--- src/rtl/pmem_arbiter_pkg.sv ---
// Shared types for the physical-memory arbiter: arbiter states, grant side,
// default bus widths and the arbitration decision function.
package pmem_arbiter_pkg;

  localparam int PMEM_ADDR_WIDTH = 16;
  localparam int PMEM_LINE_WIDTH = 128;
  localparam int PMEM_CNT_WIDTH  = 16;

  typedef logic [127:0] lc3b_line;

  typedef enum logic [1:0] {
    ARB_IDLE,
    ARB_SERVE_I,
    ARB_SERVE_D,
    ARB_RELEASE
  } lc3b_arb_state;

  typedef enum logic {
    GRANT_I,
    GRANT_D
  } arb_side_e;

  // On a tie the side that did not win last time is served, so D wins the first tie after reset.
  function automatic lc3b_arb_state pickNext(input logic iReq, input logic dReq,
                                             input arb_side_e lastGrant);
    if (iReq && dReq) begin
      return (lastGrant == GRANT_I) ? ARB_SERVE_D : ARB_SERVE_I;
    end else if (dReq) begin
      return ARB_SERVE_D;
    end else if (iReq) begin
      return ARB_SERVE_I;
    end
    return ARB_IDLE;
  endfunction

endpackage

--- src/rtl/pmem_arbiter_if.sv ---
// Bundle of the I-cache, D-cache and physical-memory signals around the arbiter.
// The slave modport is the arbiter's view; master is the caches-plus-memory side.
interface pmem_arbiter_if
  import pmem_arbiter_pkg::*;
#(
  parameter int ADDR_WIDTH = PMEM_ADDR_WIDTH,
  parameter int LINE_WIDTH = PMEM_LINE_WIDTH
);
  logic                  i_pmem_read;
  logic [ADDR_WIDTH-1:0] i_pmem_address;
  logic [LINE_WIDTH-1:0] i_pmem_rdata;
  logic                  i_pmem_resp;

  logic                  d_pmem_read;
  logic                  d_pmem_write;
  logic [ADDR_WIDTH-1:0] d_pmem_address;
  logic [LINE_WIDTH-1:0] d_pmem_wdata;
  logic [LINE_WIDTH-1:0] d_pmem_rdata;
  logic                  d_pmem_resp;

  logic                  pmem_read;
  logic                  pmem_write;
  logic [ADDR_WIDTH-1:0] pmem_address;
  logic [LINE_WIDTH-1:0] pmem_wdata;
  logic [LINE_WIDTH-1:0] pmem_rdata;
  logic                  pmem_resp;

  modport slave (
    input  i_pmem_read, i_pmem_address,
    input  d_pmem_read, d_pmem_write, d_pmem_address, d_pmem_wdata,
    input  pmem_rdata, pmem_resp,
    output i_pmem_rdata, i_pmem_resp, d_pmem_rdata, d_pmem_resp,
    output pmem_read, pmem_write, pmem_address, pmem_wdata
  );

  modport master (
    output i_pmem_read, i_pmem_address,
    output d_pmem_read, d_pmem_write, d_pmem_address, d_pmem_wdata,
    output pmem_rdata, pmem_resp,
    input  i_pmem_rdata, i_pmem_resp, d_pmem_rdata, d_pmem_resp,
    input  pmem_read, pmem_write, pmem_address, pmem_wdata
  );

endinterface

--- src/rtl/pmem_arbiter.sv ---
// Shares one physical-memory port between the I-cache fill path and the D-cache
// fill/writeback path, holding each grant until memory answers.
module pmem_arbiter
  import pmem_arbiter_pkg::*;
#(
  parameter int CNT_WIDTH = PMEM_CNT_WIDTH
) (
  input  logic                 clk,
  input  logic                 reset,
  pmem_arbiter_if.slave        bus,
  output logic [CNT_WIDTH-1:0] i_grant_count,
  output logic [CNT_WIDTH-1:0] d_grant_count
);

  localparam logic [CNT_WIDTH-1:0] CNT_MAX = '1;

  lc3b_arb_state        r_state;
  arb_side_e            r_lastGrant;
  logic                 r_pmemRead;
  logic                 r_pmemWrite;
  logic [CNT_WIDTH-1:0] r_iCount;
  logic [CNT_WIDTH-1:0] r_dCount;

  lc3b_arb_state        w_next;

  always_comb begin
    w_next = pickNext(bus.i_pmem_read, bus.d_pmem_read | bus.d_pmem_write, r_lastGrant);
  end

  // RELEASE gives the finished cache one cycle to drop its level request.
  always_ff @(posedge clk) begin
    if (reset) begin
      r_state     <= ARB_IDLE;
      r_lastGrant <= GRANT_I;
      r_pmemRead  <= 1'b0;
      r_pmemWrite <= 1'b0;
      r_iCount    <= '0;
      r_dCount    <= '0;
    end else begin
      case (r_state)
        ARB_IDLE: begin
          r_state <= w_next;
          if (w_next == ARB_SERVE_I) begin
            r_lastGrant <= GRANT_I;
            r_pmemRead  <= 1'b1;
            r_pmemWrite <= 1'b0;
          end else if (w_next == ARB_SERVE_D) begin
            r_lastGrant <= GRANT_D;
            r_pmemRead  <= bus.d_pmem_read;
            r_pmemWrite <= bus.d_pmem_write;
          end
        end
        ARB_SERVE_I: begin
          if (bus.pmem_resp) begin
            r_state     <= ARB_RELEASE;
            r_pmemRead  <= 1'b0;
            r_pmemWrite <= 1'b0;
            if (r_iCount != CNT_MAX) r_iCount <= r_iCount + 1'b1;
          end
        end
        ARB_SERVE_D: begin
          if (bus.pmem_resp) begin
            r_state     <= ARB_RELEASE;
            r_pmemRead  <= 1'b0;
            r_pmemWrite <= 1'b0;
            if (r_dCount != CNT_MAX) r_dCount <= r_dCount + 1'b1;
          end
        end
        ARB_RELEASE: r_state <= ARB_IDLE;
        default:     r_state <= ARB_IDLE;
      endcase
    end
  end

  assign bus.pmem_read    = r_pmemRead;
  assign bus.pmem_write   = r_pmemWrite;
  assign bus.pmem_address = (r_lastGrant == GRANT_D) ? bus.d_pmem_address : bus.i_pmem_address;
  assign bus.pmem_wdata   = bus.d_pmem_wdata;

  // Responses only reach the side currently being served; stray pmem_resp is dropped.
  assign bus.i_pmem_resp  = bus.pmem_resp & (r_state == ARB_SERVE_I);
  assign bus.d_pmem_resp  = bus.pmem_resp & (r_state == ARB_SERVE_D);
  assign bus.i_pmem_rdata = bus.pmem_rdata;
  assign bus.d_pmem_rdata = bus.pmem_rdata;

  assign i_grant_count    = r_iCount;
  assign d_grant_count    = r_dCount;

endmodule

--- src/flat_wrapper.sv ---
// flat-port wrapper written by rule: the top's interface ports become plain ports
module pmem_arbiter_flat import pmem_arbiter_pkg::*;
#(
  parameter int CNT_WIDTH = PMEM_CNT_WIDTH
)
  (clk, reset, i_grant_count, d_grant_count, bus_i_pmem_read, bus_i_pmem_address, bus_d_pmem_read, bus_d_pmem_write, bus_d_pmem_address, bus_d_pmem_wdata, bus_pmem_rdata, bus_pmem_resp, bus_i_pmem_rdata, bus_i_pmem_resp, bus_d_pmem_rdata, bus_d_pmem_resp, bus_pmem_read, bus_pmem_write, bus_pmem_address, bus_pmem_wdata);
  pmem_arbiter_if bus_i ();
  input  logic clk;
  input  logic reset;
  output logic [CNT_WIDTH-1:0] i_grant_count;
  output logic [CNT_WIDTH-1:0] d_grant_count;
  input wire logic [$bits(bus_i.i_pmem_read)-1:0] bus_i_pmem_read;
  input wire logic [$bits(bus_i.i_pmem_address)-1:0] bus_i_pmem_address;
  input wire logic [$bits(bus_i.d_pmem_read)-1:0] bus_d_pmem_read;
  input wire logic [$bits(bus_i.d_pmem_write)-1:0] bus_d_pmem_write;
  input wire logic [$bits(bus_i.d_pmem_address)-1:0] bus_d_pmem_address;
  input wire logic [$bits(bus_i.d_pmem_wdata)-1:0] bus_d_pmem_wdata;
  input wire logic [$bits(bus_i.pmem_rdata)-1:0] bus_pmem_rdata;
  input wire logic [$bits(bus_i.pmem_resp)-1:0] bus_pmem_resp;
  output wire logic [$bits(bus_i.i_pmem_rdata)-1:0] bus_i_pmem_rdata;
  output wire logic [$bits(bus_i.i_pmem_resp)-1:0] bus_i_pmem_resp;
  output wire logic [$bits(bus_i.d_pmem_rdata)-1:0] bus_d_pmem_rdata;
  output wire logic [$bits(bus_i.d_pmem_resp)-1:0] bus_d_pmem_resp;
  output wire logic [$bits(bus_i.pmem_read)-1:0] bus_pmem_read;
  output wire logic [$bits(bus_i.pmem_write)-1:0] bus_pmem_write;
  output wire logic [$bits(bus_i.pmem_address)-1:0] bus_pmem_address;
  output wire logic [$bits(bus_i.pmem_wdata)-1:0] bus_pmem_wdata;
  assign bus_i.i_pmem_read = bus_i_pmem_read;
  assign bus_i.i_pmem_address = bus_i_pmem_address;
  assign bus_i.d_pmem_read = bus_d_pmem_read;
  assign bus_i.d_pmem_write = bus_d_pmem_write;
  assign bus_i.d_pmem_address = bus_d_pmem_address;
  assign bus_i.d_pmem_wdata = bus_d_pmem_wdata;
  assign bus_i.pmem_rdata = bus_pmem_rdata;
  assign bus_i.pmem_resp = bus_pmem_resp;
  assign bus_i_pmem_rdata = bus_i.i_pmem_rdata;
  assign bus_i_pmem_resp = bus_i.i_pmem_resp;
  assign bus_d_pmem_rdata = bus_i.d_pmem_rdata;
  assign bus_d_pmem_resp = bus_i.d_pmem_resp;
  assign bus_pmem_read = bus_i.pmem_read;
  assign bus_pmem_write = bus_i.pmem_write;
  assign bus_pmem_address = bus_i.pmem_address;
  assign bus_pmem_wdata = bus_i.pmem_wdata;
  pmem_arbiter #(.CNT_WIDTH(CNT_WIDTH)) u_core (.clk(clk), .reset(reset), .bus(bus_i), .i_grant_count(i_grant_count), .d_grant_count(d_grant_count));
endmodule
--- config.mk ---
export PLATFORM = asap7
export DESIGN_NAME = pmem_arbiter_flat
export DESIGN_NICKNAME = d
export VERILOG_FILES = /design/src/rtl/pmem_arbiter_pkg.sv /design/src/rtl/pmem_arbiter_if.sv /design/src/rtl/pmem_arbiter.sv /design/src/flat_wrapper.sv
export SDC_FILE = /design/constraint.sdc
export NUM_CORES = 1
export LEC_CHECK = 0
export BUFFER_PORTS_ARGS = -buffer_cell BUFx4_ASAP7_75t_R
export CAP_MARGIN = 30
export CORE_AREA = 1 1 23.7 23.9
export CORNER = BC
export CTS_CLUSTER_DIAMETER = 8
export DETAILED_ROUTE_END_ITERATION = 12
export DIE_AREA = 0 0 24.7 24.9
export GPL_TIMING_DRIVEN = 0
export SYNTH_ARGS = -nofsm -noshare
export SYNTH_HDL_FRONTEND = slang
export SYNTH_SLANG_ARGS = --single-unit
--- constraint.sdc ---
# times in ps, capacitances in fF
create_clock -name clk -period 210 [get_ports clk]
set_input_delay 42 -clock clk [delete_from_list [all_inputs] [get_ports clk]]
set_output_delay 42 -clock clk [all_outputs]
set_load 0.5 [all_outputs]
### Yosys cells after proc, flatten, opt, wreduce, memory -nomap -nowiden

Index checks and enable logic that the tools add are counted.

* register bits: 37
* input bits: 294
* output and inout port bits: 436
* word-level logic and storage cells: 49

* $add $sub $neg: 2
* equal/unequal tests: 9
* mux-type cells: 20
* bitwise operators: 3
* reduce and logical (&&, ||, !) cells: 9

Operators with widths (number)
* $add A16 B1 Y16 const B: 2
* $ne A16 B16 Y1 const B: 2
* $mux W16: 1
* $mux W2: 6
* $mux W1: 10
* $reduce_and A3 Y1: 3
* $eq A2 B2 Y1 const B: 3
* $pmux W2 S3: 1
* $eq A2 B1 Y1 const B: 2
* $pmux W1 S2: 2
* $reduce_bool A2 Y1: 2
* $ne A3 B1 Y1 const B: 1
* $and A1 B1 Y1: 2
* $logic_not A2 Y1: 1
* $ne A2 B1 Y1 const B: 1
* $reduce_and A2 Y1: 1
* $reduce_or A2 Y1: 1
* $logic_and A1 B1 Y1: 1
* $or A1 B1 Y1: 1

### Depth between registers and ports, before layout

Gate-level depths: netlist of run 1.

* word-level depth: 8
* gate-level depth with buffers: 7
* gate-level depth less buffers: 5

### Worst setup path before layout of run 1

OpenSTA, ideal clock, no wires.

* path type: reg-to-reg
* start point: reg u_core.r_iCount[4], in the netlist u_core.i_grant_count[4]
* end point: reg u_core.r_iCount[3], in the netlist u_core.i_grant_count[3]
* library setup time: 15.2 ps
* arrival: 188.8 ps
* data required time: 194.8 ps
* slack: 6.0 ps
* cell stages (with the launch flop): 7
* path buffers: 2
* period minus slack after synthesis: 204.0 ps
* cells stage by stage: DFFHQNx1 OR5x1 BUFx3 OR4x2 BUFx6f NAND3x2 AND3x2

* longest elaborated chain between the ends: 2

RTL lines
* from (decl): line pmem_arbiter.sv:21 `logic [CNT_WIDTH-1:0] r_iCount;`
* from (signal assigned): line pmem_arbiter.sv:58 `if (r_iCount != CNT_MAX) r_iCount <= r_iCount + 1'b1;`
* $ne A16 B16 Y1: line pmem_arbiter.sv:58
* $reduce_and A3 Y1 (no line)

No other way between the ends.
A chain may end at the register's enable or synchronous reset.

### Final worst setup path of run 1

* start point: reg u_core.r_lastGrant
* end point: out bus_pmem_address[9]

* longest elaborated chain between the ends: 1

RTL lines
* from (decl): line pmem_arbiter.sv:18 `arb_side_e r_lastGrant;`
* from (signal assigned): line pmem_arbiter.sv:34 `r_lastGrant <= GRANT_I;`
* from (signal assigned): line pmem_arbiter.sv:44 `r_lastGrant <= GRANT_I;`
* from (signal assigned): line pmem_arbiter.sv:48 `r_lastGrant <= GRANT_D;`
* $mux W16: line pmem_arbiter.sv:77 `assign bus.pmem_address = (r_lastGrant == GRANT_D) ? bus.d_pmem_address : bus.i_pmem_address;`
* to (decl): line flat_wrapper.sv:26 `output wire logic [$bits(bus_i.pmem_address)-1:0] bus_pmem_address;`

No other way between the ends.

==> results of run 1 <==
-- metrics by stage --
stage / std cells / setup WS [ps]
floorplan: 683 / 5.99
global placement: 1323 / -5.04
detailed placement: 1323 / -6.49
CTS: 1338 / 0.0607
global route: 1344 / -3.53
finish: 1344 / 4.40
-- power by group through the flow --
stage | Combinational (mW) | Sequential, mW | Clock (mW)
3_3_place_gp | 0.650 | 0.295 | 0
5_1_grt | 0.741 | 0.287 | 0.272
3_5_place_dp | 0.651 | 0.295 | 0
6_report | 0.711 | 0.286 | 0.262
4_1_cts | 0.703 | 0.286 | 0.265
2_1_floorplan | 0.275 | 0.294 | 0
-- how the worst max path moves through the flow --
stage | slack (ps) | to | start | cells after the start
6_report | 4 | bus_pmem_address[9] | u_core.r_lastGrant | 5
5_1_grt | -4 | bus_pmem_address[8] | u_core.r_lastGrant | 5
4_1_cts | 0.06 | bus_pmem_address[11] | u_core.r_lastGrant | 5
3_5_place_dp | -6 | u_core.i_grant_count[3] | u_core.i_grant_count[4] | 6
3_3_place_gp | -5 | u_core.i_grant_count[3] | u_core.i_grant_count[4] | 6
2_1_floorplan | 6 | u_core.i_grant_count[3] | u_core.i_grant_count[4] | 6
-- cell usage in the layout (no fill, tap or decap), types with 10 or more instances in the layout --
master	n
AND5x1	10
BUFx2	391
AND2x4	16
AO21x1	27
BUFx3	17
OR4x1	14
OR3x1	15
INVx1	39
AND3x1	15
OA21x2	16
DFFHQNx1	35
BUFx4	462
NOR2x1	14
BUFx4f	12
-- critical path, cell delays in order, from the launching register on --
cell      delay (ps)
DFFHQNx1          42
BUFx6f            19
BUFx6f            16
AND2x2            15
AO21x1            15
BUFx4             18
-- state kept, by name, summed over array words and instances (netlist names) --
register	cells
u_core.bus.pmem_write	1
u_core.r_state	2
u_core.bus.pmem_read	1
u_core.r_lastGrant	1
u_core.i_grant_count	16
u_core.d_grant_count	16
-- area by class of cell --
class | count | area (sq um) | area share, %
repair buffers | 485 | 49.7 | 41.2
flip-flops and latches | 37 | 10.8 | 8.97
clock buffers | 8 | 1.34 | 1.11
inverters | 44 | 2.06 | 1.71
plain buffers | 401 | 29.7 | 24.7
multi-input cells | 201 | 22.0 | 18.3
well taps | 168 | 4.90 | 4.06
-- routing by layer --
layer	up-vias	GRT usage [%]	part of all wire [%]
M1	2805	-	-
M2	3425	9.79	29
M3	913	10.1	39
M4	373	5.19	20
M5	0	3.40	11
M6	0	0	0
M7	-	0	0
-- what timing repair did --
action,4_1_cts,5_1_grt
setup buffers,5,6
endpoints found under the setup margin,18,19
pin swaps,3,13
gates resized for setup,33,21
gates cloned,2,0
hold buffers,0,0
-- cell families (layout without fill, tap and decap cells) --
group	Yosys count	count (layout)	synth area share, %
buf+inv	445	938	49.6
compound gates	69	69	12.6
flops	37	37	17.1
simple gates	132	132	20.7
==> impl_metrics.yaml, run 1 <==
cts:
  clock_path_buffers: 2
  numCtsBuffers: 5
  insertion_delay_ps: 37
  htree_levels: 2
  root_buffer: "BUFx8"
  clk_pin_slew_ps: 12
  cts.sinks: 37
  cts_tree: "built"
timing:
  clock_skew_ps: 2.02
  maxSlewViolCount: 0
  rsz0062_at_grt: "true"
  whs_ps: 32.7
  hold_viol_final: 0
  worst_pin_slew_ps: 63.8
  min_period_over_period_pct: 97.9
  fmax_ghz: 4.86
  setup_viol: 0
  relSlewSlack_pct: 80.1
  period_needed_ps: 206
  tns_ps: 0
hold_path:
  min-delay-start: "reset"
  hold_depth: 3
  min_to: "u_core.d_grant_count[1]"
  hold_class: "primary input to flop"
floorplan:
  initial_core_util_pct: 12.3
  die_w_um: 24.7
  core.rowCount: 84
  die_height_um: 24.9
  ios: 730
  core_sq_um: 513
  die_area_sq_um: 615
synth:
  synthesis.nets: 977
  synth-seq-area-share_pct: 17.1
  synth.area.top_cells: "BUFx2 (46%), DFFHQNx1 (17%), AO21x1 (3.7%), INVx1 (3.1%), AND2x2 (2.9%)"
  synth_top_area_share_pct: 45.8
  async_flop_share_pct: 0
  synthTopCellsByCount: "BUFx2 (396), INVx1 (44), DFFHQNx1 (37)"
  syn_area_per_cell_sq_um: 0.0923
  synth.most_common_cell: "BUFx2"
  synthDistinctLibCells: 30
  syn_inst: 683
  yosys.area.top_type: "BUFx2"
  yosysWarnings: 1
  ys_ff_latch: 37
  syn_area_sq_um: 63.0
  ys.flop_type: "DFFHQNx1"
global_route:
  grt_pass1_vias: 7275
  groute.usage.overall_pct: 5.71
  grt_max_degree: 12
  grt_pass1_wl_mm: 4.33
  grt_overflow: 0
routing:
  route.vias.total: 7516
  first_pass_iters: 4
  drt-m2-wl_um: 909
  ant_nets: 0
  drt_iter0_drc: 101
  wl_per_cell_um: 2.33
  drt-total-wl_mm: 3.14
  drc: 0
  m4RoutedLength_um: 637
  route.m3.wl_mm: 1.24
  viasPerCell: 5.59
worst_setup_path:
  required_ps: 168
  path_max_fanout: 5
  crit_path_start_kind: "flop"
  worstReg2RegStart: "u_core.i_grant_count[8]"
  cp.arrival_ps: 164
  critical_path_class: "flop to output port"
  end_kind: "output port"
  reg2reg_setup_slack_ps: 8
  ff2ff_path_depth: 6
  timing.rr.end: "u_core.i_grant_count[3]"
power:
  p_per_area_nw_per_um2: 10400
  power_mw: 1.26
  swShare_pct: 24.2
  ir_drop_mv: 3.42
  leakage_nw: 81.7
  power_frac_clock_pct: 20.8
  combPwrFrac_pct: 56.5
  switching_power_uw: 304
  pwr-share-seq_pct: 22.7
  p_int_uw: 954
cells_and_area:
  diodes: 0
  drive_gt1_share_pct: 82.1
  final_cell_area_sq_um: 121
  syn2layout_area_growth_pct: 91.2
  final.fill_count: 2148
  fin_util_pct: 23.5
  fin_nets: 1469
placement:
  portBuffers: 472
  hpwl_mm: 2.85
  dpl-instance-area_sq_um: 116
  place.gp.congestion: 0.657
run:
  cap_violations: 0
run_status:
  status: "complete, no violations"
Power figures use the tool's default switching activity.
==> inputs of run 2 (changes only) <==
==> constraint.sdc (replaced) <==
# times in ps, capacitances in fF
create_clock -name clk -period 230 [get_ports clk]
set_input_delay 46 -clock clk [delete_from_list [all_inputs] [get_ports clk]]
set_output_delay 46 -clock clk [all_outputs]
set_load 0.5 [all_outputs]
==> run 2 against run 1 <==
Effect of this change:
- clock skew grew 0.063 ps
- via count shrank 0.24%
- clock-buffer cell count is the same
- first-iteration DRC count grew 12%
- clock power shrank 8.8%
- global-route usage shrank 0.082 points
- sequential power shrank 8.4%
- worst setup slack gained 5.0 ps
- critical path depth is the same
- power shrank 12%
- core utilization shrank 0.44 points
- critical path type unchanged
- critical endpoint is now bus_i_pmem_resp
==> impl_metrics.yaml, run 2 (synthesis results as in run 1) <==
worst_setup_path:
  max_stage_delay_ps: 35
  path_max_fanout: 9
  timing.critical_path.buf_inv: 4
  cp.arrival_ps: 175
  critical_path_class: "flop to output port"
  crit_top_cell: "INVx2"
  reg2reg_setup_slack_ps: 20
  crit_path_start_kind: "flop"
  critical_path.slowest_cell: "DFFHQNx1"
  required_ps: 184
  end_kind: "output port"
  critical_path.top_delay_family: "buffers and inverters"
  path_cells: "BUFx2 -> INVx2 -> NAND2x2 -> INVx2 -> BUFx4"
placement:
  place.gp.congestion: 0.657
  portBuffers: 472
  hpwl_mm: 2.85
  dpl-instance-area_sq_um: 116
power:
  ir_drop_mv: 3.12
  leakage_nw: 78.4
  p_per_area_nw_per_um2: 9360
timing:
  period_needed_ps: 221
  hold_viol_final: 0
  maxSlewViolCount: 0
  tns_ps: 0
  relSlewSlack_pct: 80.2
  min_period_over_period_pct: 95.9
  setup_viol: 0
  worst_pin_slew_ps: 63.4
  rsz0062_at_grt: "false"
  clock_skew_ps: 2.08
  fmax_ghz: 4.53
routing:
  route.vias.total: 7498
  wl_per_cell_um: 2.32
  drt-total-wl_mm: 3.10
  first_pass_iters: 4
  ant_nets: 0
  drt_iter0_drc: 113
  viasPerCell: 5.62
  drc: 0
floorplan:
  initial_core_util_pct: 12.3
  die_w_um: 24.7
  core_sq_um: 513
  die_area_sq_um: 615
  core.rowCount: 84
  die_height_um: 24.9
  ios: 730
run_status:
  status: "complete, no violations"
cts:
  root_buffer: "BUFx8"
  cts_tree: "built"
  htree_levels: 2
  clk_pin_slew_ps: 12
  clock_path_buffers: 2
  numCtsBuffers: 5
  insertion_delay_ps: 38
  cts.sinks: 37
hold_path:
  hold_class: "primary input to flop"
global_route:
  groute.usage.overall_pct: 5.63
  grt_overflow: 0
  grt_pass1_vias: 7250
  grt_pass1_wl_mm: 4.28
  grt_max_degree: 12
cells_and_area:
  diodes: 0
  drive_gt1_share_pct: 81.7
  final_cell_mix: "BUFx4 (472), BUFx2 (393), INVx1 (39), DFFHQNx1 (37), AO21x1 (27)"
  final_common_cell: "BUFx4"
  syn2layout_area_growth_pct: 87.6
  multi_input_area_sq_um: 21.2
  fin_util_pct: 23.0
  fin_nets: 1458
  seqCellArea_sq_um: 10.8
  final_cell_area_sq_um: 118
  final.fill_count: 2139
run:
  cap_violations: 0
[run 2: metal layers]
layer	part of all wire, %	wire length (um)	global-route usage [%]	vias to the layer above
M4	21	638	5.19	373
M3	39	1210	9.83	907
M6	0	0	0	0
M7	0	0	0	-
M1	-	-	-	2783
M5	11	355	3.40	0
M2	29	895	9.71	3435
[run 2: cell type report]
class                           count  share of cell area [%]
Buffer                            401                    25.1
Clock buffer                        8                    1.13
Inverter                           44                    1.69
Multi-Input combinational cell    201                    17.9
Sequential cell                    37                    9.12
Tap cell                          168                    4.14
Timing Repair Buffer              474                    40.9
[run 2: worst paths after layout]
path	to	start	cells after the start
min reg2reg	u_core.d_grant_count[15]	u_core.d_grant_count[15]	1
max	bus_i_pmem_resp	u_core.r_state[0]	5
max reg2reg	u_core.i_grant_count[3]	u_core.i_grant_count[4]	6
min	u_core.d_grant_count[1]	reset	3
[run 2: metrics by stage]
stage / power (mW) / hold slack, ps / setup WS, ps / std cells
after floorplan: 0.519 / 37.2 / 26.0 / 683
after global placement: 0.863 / 39.1 / 15.0 / 1323
after detailed placement: 0.864 / 39.4 / 13.5 / 1323
after CTS: 1.11 / 35.3 / 2.92 / 1333
after global routing: 1.14 / 36.5 / 0.430 / 1333
final: 1.11 / 36.6 / 9.36 / 1333
[run 2: power by group]
part	total (mW)	leakage [nW]	switching (mW)	internal [mW]
clock	0.239	1.16	0.0902	0.148
sequential	0.262	6.08	0.00549	0.256
combinational	0.606	71.1	0.168	0.439
[run 2: worst register-to-register path, stage by stage, from the launching register on]
cell	delay, ps
DFFHQNx1	50
OR5x1	37
BUFx3	18
OR4x2	41
BUFx6f	22
NAND3x2	14
AND3x2	22
[run 2: timing repair]
item,CTS,global route
pin swaps,0,1
setup endpoints to repair,11,6
hold buffers,0,0
resized for setup,9,7
setup buffers,2,0
==> inputs of run 3 (changes only) <==
--- a/config.mk
+++ b/config.mk
@@ -5,13 +5,14 @@
 export SDC_FILE = /design/constraint.sdc
 export NUM_CORES = 1
 export LEC_CHECK = 0
+export ABC_AREA = 1
 export BUFFER_PORTS_ARGS = -buffer_cell BUFx4_ASAP7_75t_R
 export CAP_MARGIN = 30
-export CORE_AREA = 1 1 23.7 23.9
+export CORE_AREA = 1 1 23.9 24.1
 export CORNER = BC
 export CTS_CLUSTER_DIAMETER = 8
 export DETAILED_ROUTE_END_ITERATION = 12
-export DIE_AREA = 0 0 24.7 24.9
+export DIE_AREA = 0 0 24.9 25.1
 export GPL_TIMING_DRIVEN = 0
 export SYNTH_ARGS = -nofsm -noshare
 export SYNTH_HDL_FRONTEND = slang
==> run 3 against run 2 <==
Effect of this change:
- die area increased by 1.6%
- combinational power up 1%
- core utilization grew 0.45 points
- largest power group unchanged
- clock-buffer cell count unchanged
- routed wire length rose by 5.3%
- synthesized cell count up 9.2%
- critical path depth down 1
- first-iteration DRC count shrank 71%
- critical path type unchanged
- sequential power grew 3%
- design area grew 4.1%
- area after synthesis rose by 8.0%
==> impl_metrics.yaml, run 3 <==
run_status:
  status: "complete, no violations"
cells_and_area:
  seqCellArea_sq_um: 10.8
  final.fill_count: 2227
  diodes: 0
  fin_nets: 1520
  final_cell_area_sq_um: 123
  final_common_cell: "BUFx4"
  fin_util_pct: 23.5
  stdcell_count: 1397
  final_cell_mix: "BUFx4 (473), BUFx2 (387), NAND2x1 (63), NOR2x1 (56), INVx1 (49)"
  multi_input_area_sq_um: 25.9
  drive_gt1_share_pct: 75.6
  syn2layout_area_growth_pct: 80.8
floorplan:
  die_area_sq_um: 625
  ios: 730
  core_sq_um: 524
  die_height_um: 25.1
  die_w_um: 24.9
  initial_core_util_pct: 13.0
  core.rowCount: 85
synth:
  synthTopCellsByCount: "BUFx2 (388), NAND2x1 (63), NOR2x1 (56)"
  ys_ff_latch: 37
  yosys.area.top_type: "BUFx2"
  ys.flop_type: "DFFHQNx1"
  yosysWarnings: 1
  synthDistinctLibCells: 23
  syn_area_sq_um: 68.1
  synth_top_area_share_pct: 41.5
  syn_area_per_cell_sq_um: 0.0913
  synth.area.top_cells: "BUFx2 (42%), DFFHQNx1 (16%), NAND2x1 (8.1%), NOR2x1 (7.2%), AOI21x1 (6.8%)"
  synthesis.nets: 1040
  synth-seq-area-share_pct: 15.8
  synth.most_common_cell: "BUFx2"
  syn_inst: 746
  async_flop_share_pct: 0
timing:
  tns_ps: 0
  maxSlewViolCount: 0
  relSlewSlack_pct: 81.5
  min_period_over_period_pct: 94.3
  whs_ps: 31.0
  clock_skew_ps: 2.65
  setup_ws_ps: 13.0
  setup_viol: 0
  worst_pin_slew_ps: 59.2
  rsz0062_at_grt: "false"
  period_needed_ps: 217
  hold_viol_final: 0
  fmax_ghz: 4.61
hold_path:
  hold_class: "primary input to flop"
  min-delay-start: "reset"
routing:
  first_pass_iters: 4
  drt_iter0_drc: 33
  route.vias.total: 7474
  ant_nets: 0
  wl_per_cell_um: 2.33
  viasPerCell: 5.35
  drc: 0
  drt-total-wl_mm: 3.26
cts:
  htree_levels: 2
  clk_pin_slew_ps: 12
  cts_tree: "built"
  cts.sinks: 37
  numCtsBuffers: 5
  insertion_delay_ps: 39
  clock_path_buffers: 2
  root_buffer: "BUFx8"
global_route:
  grt_max_degree: 13
  grt_pass1_wl_mm: 4.52
  grt_overflow: 0
  grt_pass1_vias: 7468
  groute.usage.overall_pct: 5.91
worst_setup_path:
  end_kind: "output port"
  cp.arrival_ps: 171
  crit_start: "u_core.r_state[1]"
  timing.rr.end: "u_core.d_grant_count[14]"
  critical_path_class: "flop to output port"
  crit_path_start_kind: "flop"
  ff2ff_path_depth: 7
  reg2reg_setup_slack_ps: 27
  crit_path_end: "bus_d_pmem_resp"
  required_ps: 184
  worstReg2RegStart: "u_core.d_grant_count[0]"
  path_max_fanout: 7
power:
  leakage_nw: 79.7
  power_mw: 1.19
  ir_drop_mv: 3.48
  p_per_area_nw_per_um2: 9700
placement:
  portBuffers: 472
  hpwl_mm: 3.07
  place.gp.congestion: 0.618
  dpl-instance-area_sq_um: 121
  dp_slack_ps: 19.9
  dp.cells: 1388
run:
  cap_violations: 0
[run 3: layout make-up]
type / count / area share (%)
sequential: 37 / 8.77
inverter: 54 / 1.99
timing repair buffer: 473 / 39.2
multi-input combinational: 261 / 21.0
clock buffer: 8 / 1.44
buffer: 394 / 23.5
tap: 170 / 4.03
[run 3: routing by layer]
metal	vias up	GRT usage (%)	routed length [um]
M7	-	0	0
M6	0	0	0
M5	0	4.38	418
M4	375	5.10	632
M3	906	10.5	1270
M2	3346	9.64	935
M1	2847	-	-
[run 3: cell families (layout without fill, tap and decap cells)]
logic type / after synthesis / in the layout / share of synthesized area, %
xor gates and xnor gates: 9 / 9 / 2.12
and+or+nand+nor: 168 / 168 / 22.7
buffers and inverters: 448 / 929 / 46.1
DFF: 37 / 37 / 15.8
AOI/OAI and AO/OA: 84 / 84 / 13.2
[run 3: how the worst min path moves through the flow]
stage | to | slack (ps) | cells after the start
detailed placement | u_core.d_grant_count[15] | 41 | 1
CTS | u_core.d_grant_count[0] | 30 | 2
global route | u_core.d_grant_count[0] | 30 | 2
finish | u_core.d_grant_count[0] | 31 | 2
global placement | u_core.d_grant_count[15] | 40 | 1
floorplan | u_core.i_grant_count[15] | 38 | 1
[run 3: timing repair]
action	CTS	global route
setup buffers	1	0
hold buffers	0	0
setup endpoints to repair	13	1
resized for setup	2	1
pin swaps	0	0
[run 3: where the power goes]
group,internal [mW],switching [mW]
Sequential,0.260,0.0118
Combinational,0.437,0.176
Clock,0.214,0.0953
Total,0.911,0.283
[run 3: critical path, cell delays in order (launching register included)]
cell and delay (ps):
DFFHQNx1 43, INVx1 15, NAND3x1 31, INVx1 18
BUFx4 24
